## src/rtl/fir_filter_tdm.sv

```systemverilog
`default_nettype none
// ============================================================================
// Module   : fir_filter_tdm
// Brief    : Time-multiplexed FIR, one shared MAC, shadow/active coefficient
//            banks, arithmetic-shift scaling. Build macro FIR_SAT_EN selects
//            output saturation instead of two's-complement wrap.
// Revision : 1.0
// ============================================================================
module fir_filter_tdm #(
    parameter int NTAPS = 21,
    parameter int DW    = 18,
    parameter int CW    = 25,
    parameter int OW    = 18,
    parameter int SHIFT = 23,
    parameter int ACCW  = 48
) (
    input  logic                 clk,
    input  logic                 reset_n,
    input  logic signed [DW-1:0] in,
    input  logic                 in_valid,
    output logic                 in_ready,
    output logic signed [OW-1:0] out,
    output logic                 out_valid,
    input  logic signed [CW-1:0] cfg_din,
    input  logic                 cfg_we,
    input  logic                 cfg_commit,
    output logic                 cfg_busy,
    output logic [31:0]          len
);
    localparam int                   c_TW    = $clog2(NTAPS);
    localparam int                   c_PW    = DW + CW;
    localparam logic [c_TW-1:0]      c_LAST  = c_TW'(NTAPS - 1);
    localparam logic [c_TW-1:0]      c_ONE   = c_TW'(1);
    localparam logic signed [CW-1:0] c_UNITY = CW'(1) << SHIFT;

    typedef enum logic [1:0] {
        S_IDLE  = 2'd0,
        S_MAC   = 2'd1,
        S_DRAIN = 2'd2
    } state_t;

    state_t                 r_state;
    logic signed [DW-1:0]   r_hist   [NTAPS];
    logic signed [CW-1:0]   r_shadow [NTAPS];
    logic signed [CW-1:0]   r_coef   [NTAPS];
    logic [c_TW-1:0]        r_wp;
    logic [c_TW-1:0]        r_rd;
    logic [c_TW-1:0]        r_tap;
    logic signed [c_PW-1:0] r_prod;
    logic                   r_pv;
    logic                   r_pfirst;
    logic signed [ACCW-1:0] r_acc;
    logic                   r_pend;
    logic                   r_in_ready;
    logic signed [OW-1:0]   r_out;
    logic                   r_out_valid;

    logic signed [DW-1:0]   w_x;
    logic signed [CW-1:0]   w_c;
    logic signed [c_PW-1:0] w_mul;
    logic signed [ACCW-1:0] w_pext;
    logic signed [ACCW-1:0] w_sum;
    logic signed [ACCW-1:0] w_tot;
    logic signed [ACCW-1:0] w_y;
    logic signed [OW-1:0]   w_out;

    assign w_x    = r_hist[r_rd];
    assign w_c    = r_coef[r_tap];
    assign w_mul  = $signed({{CW{w_x[DW-1]}}, w_x}) * $signed({{DW{w_c[CW-1]}}, w_c});
    assign w_pext = {{(ACCW-c_PW){r_prod[c_PW-1]}}, r_prod};
    assign w_sum  = r_acc + w_pext;
    // The first registered product of a pass replaces the stale accumulator.
    assign w_tot  = r_pfirst ? w_pext : w_sum;
    assign w_y    = w_tot >>> SHIFT;

`ifdef FIR_SAT_EN
    localparam logic signed [ACCW-1:0] c_OMAX = {{(ACCW-OW+1){1'b0}}, {(OW-1){1'b1}}};
    localparam logic signed [ACCW-1:0] c_OMIN = {{(ACCW-OW+1){1'b1}}, {(OW-1){1'b0}}};

    always_comb begin
        w_out = w_y[OW-1:0];
        if (w_y > c_OMAX)
            w_out = c_OMAX[OW-1:0];
        else if (w_y < c_OMIN)
            w_out = c_OMIN[OW-1:0];
    end
`else
    logic w_unused_hi;
    assign w_out       = w_y[OW-1:0];
    assign w_unused_hi = ^w_y[ACCW-1:OW];
`endif

    always_ff @(posedge clk or negedge reset_n) begin
        if (!reset_n) begin
            r_state     <= S_IDLE;
            r_wp        <= '0;
            r_rd        <= '0;
            r_tap       <= '0;
            r_prod      <= '0;
            r_pv        <= 1'b0;
            r_pfirst    <= 1'b0;
            r_acc       <= '0;
            r_pend      <= 1'b0;
            r_in_ready  <= 1'b1;
            r_out       <= '0;
            r_out_valid <= 1'b0;
            for (int k = 0; k < NTAPS; k++) begin
                r_hist[k]   <= '0;
                r_shadow[k] <= (k == 0) ? c_UNITY : '0;
                r_coef[k]   <= (k == 0) ? c_UNITY : '0;
            end
        end else begin
            r_out_valid <= 1'b0;
            r_pv        <= 1'b0;
            if (r_pv)
                r_acc <= w_tot;

            if (cfg_we) begin
                for (int k = 0; k < NTAPS - 1; k++)
                    r_shadow[k] <= r_shadow[k+1];
                r_shadow[NTAPS-1] <= cfg_din;
            end

            // Bank swap only while idle, so a pass never mixes coefficient sets.
            if ((r_state == S_IDLE) && r_pend) begin
                for (int k = 0; k < NTAPS; k++)
                    r_coef[k] <= r_shadow[k];
                r_pend <= 1'b0;
            end else if (cfg_commit) begin
                r_pend <= 1'b1;
            end

            case (r_state)
                S_IDLE: begin
                    if (in_valid) begin
                        r_hist[r_wp] <= in;
                        r_rd         <= r_wp;
                        r_wp         <= (r_wp == c_LAST) ? '0 : r_wp + c_ONE;
                        r_tap        <= '0;
                        r_in_ready   <= 1'b0;
                        r_state      <= S_MAC;
                    end
                end
                S_MAC: begin
                    r_prod   <= w_mul;
                    r_pv     <= 1'b1;
                    r_pfirst <= (r_tap == '0);
                    r_rd     <= (r_rd == '0) ? c_LAST : r_rd - c_ONE;
                    r_tap    <= r_tap + c_ONE;
                    if (r_tap == c_LAST)
                        r_state <= S_DRAIN;
                end
                S_DRAIN: begin
                    r_out       <= w_out;
                    r_out_valid <= 1'b1;
                    r_in_ready  <= 1'b1;
                    r_state     <= S_IDLE;
                end
                default: begin
                    r_state    <= S_IDLE;
                    r_in_ready <= 1'b1;
                end
            endcase
        end
    end

    assign in_ready  = r_in_ready;
    assign out       = r_out;
    assign out_valid = r_out_valid;
    assign cfg_busy  = r_pend;
    assign len       = 32'(NTAPS);

endmodule
`default_nettype wire
```

## config.mk

```make
export PLATFORM = asap7
export DESIGN_NAME = fir_filter_tdm
export DESIGN_NICKNAME = d
export VERILOG_FILES = /design/src/rtl/fir_filter_tdm.sv
export SDC_FILE = /design/constraint.sdc
export NUM_CORES = 2
export LEC_CHECK = 0
export BUFFER_PORTS_ARGS = -buffer_cell BUFx2_ASAP7_75t_R
export CORE_ASPECT_RATIO = 1.5
export CORE_MARGIN = 2
export CORE_UTILIZATION = 35
export CORNER = TC
export DETAILED_ROUTE_END_ITERATION = 10
export PLACE_DENSITY_LB_ADDON = 0.15
export SLEW_MARGIN = 20
export SYNTH_ARGS = -nofsm -noshare
export SYNTH_HDL_FRONTEND = slang
export SYNTH_SLANG_ARGS = --single-unit
```

## constraint.sdc

```tcl
# times in ps, capacitances in fF
create_clock -name clk -period 1470 [get_ports clk]
set_clock_uncertainty 5 [all_clocks]
set_input_delay 0 -clock clk [delete_from_list [all_inputs] [get_ports clk]]
set_output_delay 0 -clock clk [all_outputs]
set_load 5 [all_outputs]
```

* Word level (Yosys, flattened, before mapping)
Index checks and enable logic that the tools add are counted. W data, S select, Z words.
Word-level totals: logic and storage cells 130, output and inout bits 53, flip-flop bits (word level) 1559, input bits 48
Cells by class: reductions and logical operators 11, eq/ne operators 6, $add $sub $neg 4, muxes and demuxes 25, magnitude comparators 4, multiply operators 1, bitwise operators 4
Operators by type and width (count):
- $bwmux W378 | 1
- $bmux W25 S5 | 1
- $bmux W18 S5 | 1
- $demux W18 S5 | 1
- $mux W18 | 3
- $mux W25 | 2
- $add A48 B43 Y48 | 1
- $mux W48 | 1
- $mul A18 B25 Y43 | 1
- $mux W5 | 4
- $pmux W5 S2 | 2
- $ge A6 B6 Y1 const B | 3
- $not A5 Y6 | 3
- $add A5 B1 Y5 const B | 2
- $eq A5 B5 Y1 const B | 2
- $logic_not A5 Y1 | 2
- $reduce_and A2 Y1 | 4
- $lt A6 B1 Y1 const B | 1
- $mux W1 | 5
- $sub A5 B1 Y5 const B | 1
- $mux W2 | 2
- $ne A2 B2 Y1 const B | 2
- $pmux W2 S2 | 1
- $reduce_bool A2 Y1 | 2
- other kinds (6) | 7

* Depth between registers and ports, before layout
depth in word-level cells 6, gate-level depth with buffers 50, gate-level depth less buffers 41

* Worst setup path before layout
Ideal clock, no wire load.
path type register to register, start register r_tap[1], end register r_prod[39], required time 1445.9 ps, buffers on the path 10, data arrival time 1583.2 ps, cell stages (with the launch flop) 50, setup time 19.1 ps, slack -137.4 ps, clock period less this slack 1607.4 ps, cells stage by stage DFFASRHQNx1 > BUFx6f > BUFx3 > BUFx3 > BUFx3 > BUFx3 > BUFx2 > BUFx2 > BUFx2 > OA211x2 > OR3x1 > OA211x2 > OA21x2 > AO221x1 > BUFx2 > BUFx2 > NAND2x1 > FAx1 > [... 14 more ...] > NAND2x1 > FAx1 > MAJx2 > MAJx2 > OAI21x1 > AO31x2 > AO21x1 > AOI221x1 > OA211x2 > OA211x2 > OA21x2 > OA211x2 > MAJx2 > MAJx2 > OR4x1 > AND3x1 > XNOR2x2 > AO21x1
Between the ends: cells in the longest elaborated chain, start to end 5
Ends and longest elaborated chain:
- from (decl) | line 48 | logic [c_TW-1:0] r_tap;
- from (signal assigned) | line 149 | r_tap <= r_tap + c_ONE;
- $not A5 Y6 (not written as such) | line 68 | assign w_c = r_coef[r_tap];
- $bmux W25 S5 | line 68
- $mux W25 (not written as such) (2 in series) | line 68
- $mul A18 B25 Y43 | line 69 | assign w_mul = $signed({{CW{w_x[DW-1]}}, w_x}) * $signed({{DW{w_c[CW-1]}}, w_c});
- to (signal assigned) | line 145 | r_prod <= w_mul;
- to (decl) | line 49 | logic signed [c_PW-1:0] r_prod;
Every way passes these cells. The select of a mux whose other input is x is not followed. A chain may end at the register's enable or synchronous reset.

* Worst setup path in the final report
start register r_rd[1], end register r_prod[37]
Between the ends: cells in the longest elaborated chain, start to end 5
Ends and longest elaborated chain:
- from (decl) | line 47 | logic [c_TW-1:0] r_rd;
- from (signal assigned) | line 137 | r_rd <= r_wp;
- from (signal assigned) | line 148 | r_rd <= (r_rd == '0) ? c_LAST : r_rd - c_ONE;
- $not A5 Y6 (not written as such) | line 67 | assign w_x = r_hist[r_rd];
- $bmux W18 S5 | line 67
- $mux W18 (not written as such) (2 in series) | line 67
- $mul A18 B25 Y43 | line 69
Every way passes these cells. The select of a mux whose other input is x is not followed.

==> impl_metrics.tcl <==
set metrics [dict create \
    drv_slew 11 \
    cts_tree "done" \
    fillers 19174 \
    cp_data_required_time_ps 1555 \
    syn_area_per_cell_sq_um 0.136 \
    portBuffers 68 \
    rsz0062_at_grt "false" \
    period_minus_slack_ps 1426 \
    hold_viol 0 \
    period_share_pct 97.0 \
    multi_input_area_sq_um 655 \
    netlist_instances 9998 \
    grt_pass1_wl_microns 47700 \
    maxSlewHeadroom_pct -2.68 \
    nets 12051 \
    gr-total-overflow 0 \
    n_antenna_cell 0 \
    drc 0 \
    cts_buffers 84 \
    routabilityCongestion 0.567 \
    wl_m4_microns 1670 \
    die-height_microns 80.4 \
    firstDrtPassIters 5 \
    path_max_fanout 70 \
    insertion_delay_ps 126 \
    hp-class "input pin to register" \
    synth_top_cell_area_share_pct 43.1 \
    wl_microns 31300 \
    synth_top_cell_by_area "DFFASRHQNx1" \
    core_area_sq_um 3870 \
    worst_path_largest_cell_delay_ps 78 \
    dp_hpwl_microns 20600 \
    synth_cell_types 51 \
    max_freq_ghz 0.701 \
    worst_pin_slew_ps 329 \
    final_common_cell "NAND2x1" \
    layout_setup_ws_ps 43.8 \
    violations "slew limit" \
    synth_warnings 1 \
    clock_tree.root_cell "BUFx16f" \
    synth.area.top_cells "DFFASRHQNx1, NAND2x1, OA21x2" \
    rows 282 \
    synthFlopType "DFFASRHQNx1" \
    wl_per_cell_microns 2.50 \
    die_area_sq_um 4420 \
    die_width_microns 55.0 \
    wl_m2_microns 12000 \
    seq_area_frac_synth_pct 43.1 \
    vias 88632 \
    place_ws_ps -7.49 \
    wl_m3_microns 17100 \
    ant_nets 0 \
    initial_core_util_pct 35.2 \
    vias_per_cell 7.08 \
    grt_max_degree 128 \
    async_flop_share_pct 100 \
    ios 101 \
    crit_arrival_ps 1511 \
    htreeDepth 3 \
    clk_pin_slew_ps 18 \
    status "complete, but fails checks" \
    clock_sinks 1550 \
    ys_ff_latch 1550 \
    critical_path_class "register to register" \
    layout_common_cells "NAND2x1, TIEHIx1, DFFASRHQNx1" \
    end_kind "register" \
    first_iter_violations 2150 \
    syn_area_sq_um 1360 \
    maxCapViolations 0 \
    startpoint_type "register" \
    grt_use_total_pct 8.35 \
    regArea_sq_um 588 \
    drive_above_1_share_pct 28.9 \
    grt_pass1_vias 82454 \
    cp_slowest_cell "FAx1" \
    cts_buffer_depth 3 \
    area_growth_pct 10.6 \
    report.final.setup_viol 0 \
]
-- cell usage after synthesis (all sizes together), types with 10 or more instances --
cell       number
OR2           110
AOI211         10
AOI22          13
BUF           727
FA            394
OA211         373
AND2          472
DFFASRHQN    1550
OA21         1200
MAJ            94
AO21          612
OR4            17
AND4           12
AO32           24
NOR2          506
INV          1513
OR3           143
AOI21          34
OAI21         152
AND3          100
AO221          24
NAND2        1607
XNOR2         157
XOR2          119
-- worst max-delay path: cells and delay by family, from the launching register on --
kind	cells	cell delay (ps)
adder cells (fa/ha/maj)	8	352
XOR/XNOR	2	68
buffers and inverters	5	163
AO/OA/AOI/OAI	15	409
flip-flops	1	70
AND/OR/NAND/NOR	11	284
-- worst paths after layout --
| kind | cells after the start | endpoint | slack (ps) | from |
|---|---|---|---|---|
| max in group asynchronous | 13 | r_coef[271]$_DFFE_PN0P_ | 1042 | reset_n |
| worst max-delay path | 41 | r_prod[37]$_DFFE_PN0P_ | 44 | r_rd[1]$_DFFE_PN0P_ |
| worst min-delay path | 7 | r_hist[357]$_DFFE_PN0P_ | 28 | in[15] |
| worst max register to register | 41 | r_prod[37]$_DFFE_PN0P_ | 44 | r_rd[1]$_DFFE_PN0P_ |
| worst min register to register | 2 | r_shadow[91]$_DFFE_PN0P_ | 54 | r_shadow[66]$_DFFE_PN0P_ |
| min in group asynchronous | 10 | r_shadow[492]$_DFFE_PN0P_ | 32 | reset_n |
-- layout make-up --
cell class                 instances  area share [%]
multi-input combinational       6206            43.4
sequential                      1550            39.0
tie                             1582            4.59
inverter                        1513            4.40
timing repair buffer             672            3.95
clock buffer                     116            2.75
tap                              848            1.64
clock inverter                    36           0.294
-- per-stage QoR --
| step | std cells | TNS [ps] | cell area [sq um] | utilization (%) | hold slack, ps |
|---|---|---|---|---|---|
| global route | 12523 | 0 | 1510 | 38.9 | 14.4 |
| global placement | 11960 | -49.0 | 1430 | 36.9 | 13.6 |
| finish | 12523 | 0 | 1510 | 38.9 | 27.8 |
| detailed placement | 11960 | -14.0 | 1430 | 36.9 | 12.8 |
| floorplan | 11578 | 0 | 1440 | - | -31.7 |
| CTS | 12498 | 0 | 1500 | 38.8 | 0.270 |
-- cell families (layout without fill, tap and decap cells) --
logic type | Yosys count | in the layout | share of synthesized area (%)
buffers and inverters | 2240 | 2337 | 8.87
other | 2 | 1582 | 0.00642
DFF | 1550 | 1550 | 43.1
xor gates and xnor gates | 276 | 276 | 3.26
adders and majority gates | 488 | 488 | 6.81
and+or+nand+nor | 2978 | 2978 | 19.2
AOI/OAI and AO/OA | 2464 | 2464 | 18.7
-- layer usage --
layer / global-route usage [%] / share of wire (%) / up-vias
M5: 1.05 / 1.6 / 0
M4: 1.00 / 5.3 / 258
M1: - / - / 32056
M3: 19.1 / 55 / 3224
M6: 0 / 0 / 0
M7: 0 / 0 / -
M2: 19.0 / 38 / 53094
-- flip-flops by register name, summed over array words and instances, names as in the netlist, 2 cells and up --
| signal | count |
|---|---|
| r_tap | 5 |
| r_hist | 378 |
| r_coef | 525 |
| r_state | 2 |
| r_prod | 41 |
| r_rd | 5 |
| out | 18 |
| r_acc | 41 |
| r_wp | 5 |
| r_shadow | 525 |
-- repair_timing --
item,in CTS,in global routing
cloned,0,2
hold endpoints to repair,1322,0
hold buffers,381,0
setup buffers,5,17
pin swaps,0,17
setup endpoints to repair,2,3
Power is not shown: default switching activity piles up to over one toggle a cycle in this logic, so the estimate is an artifact.
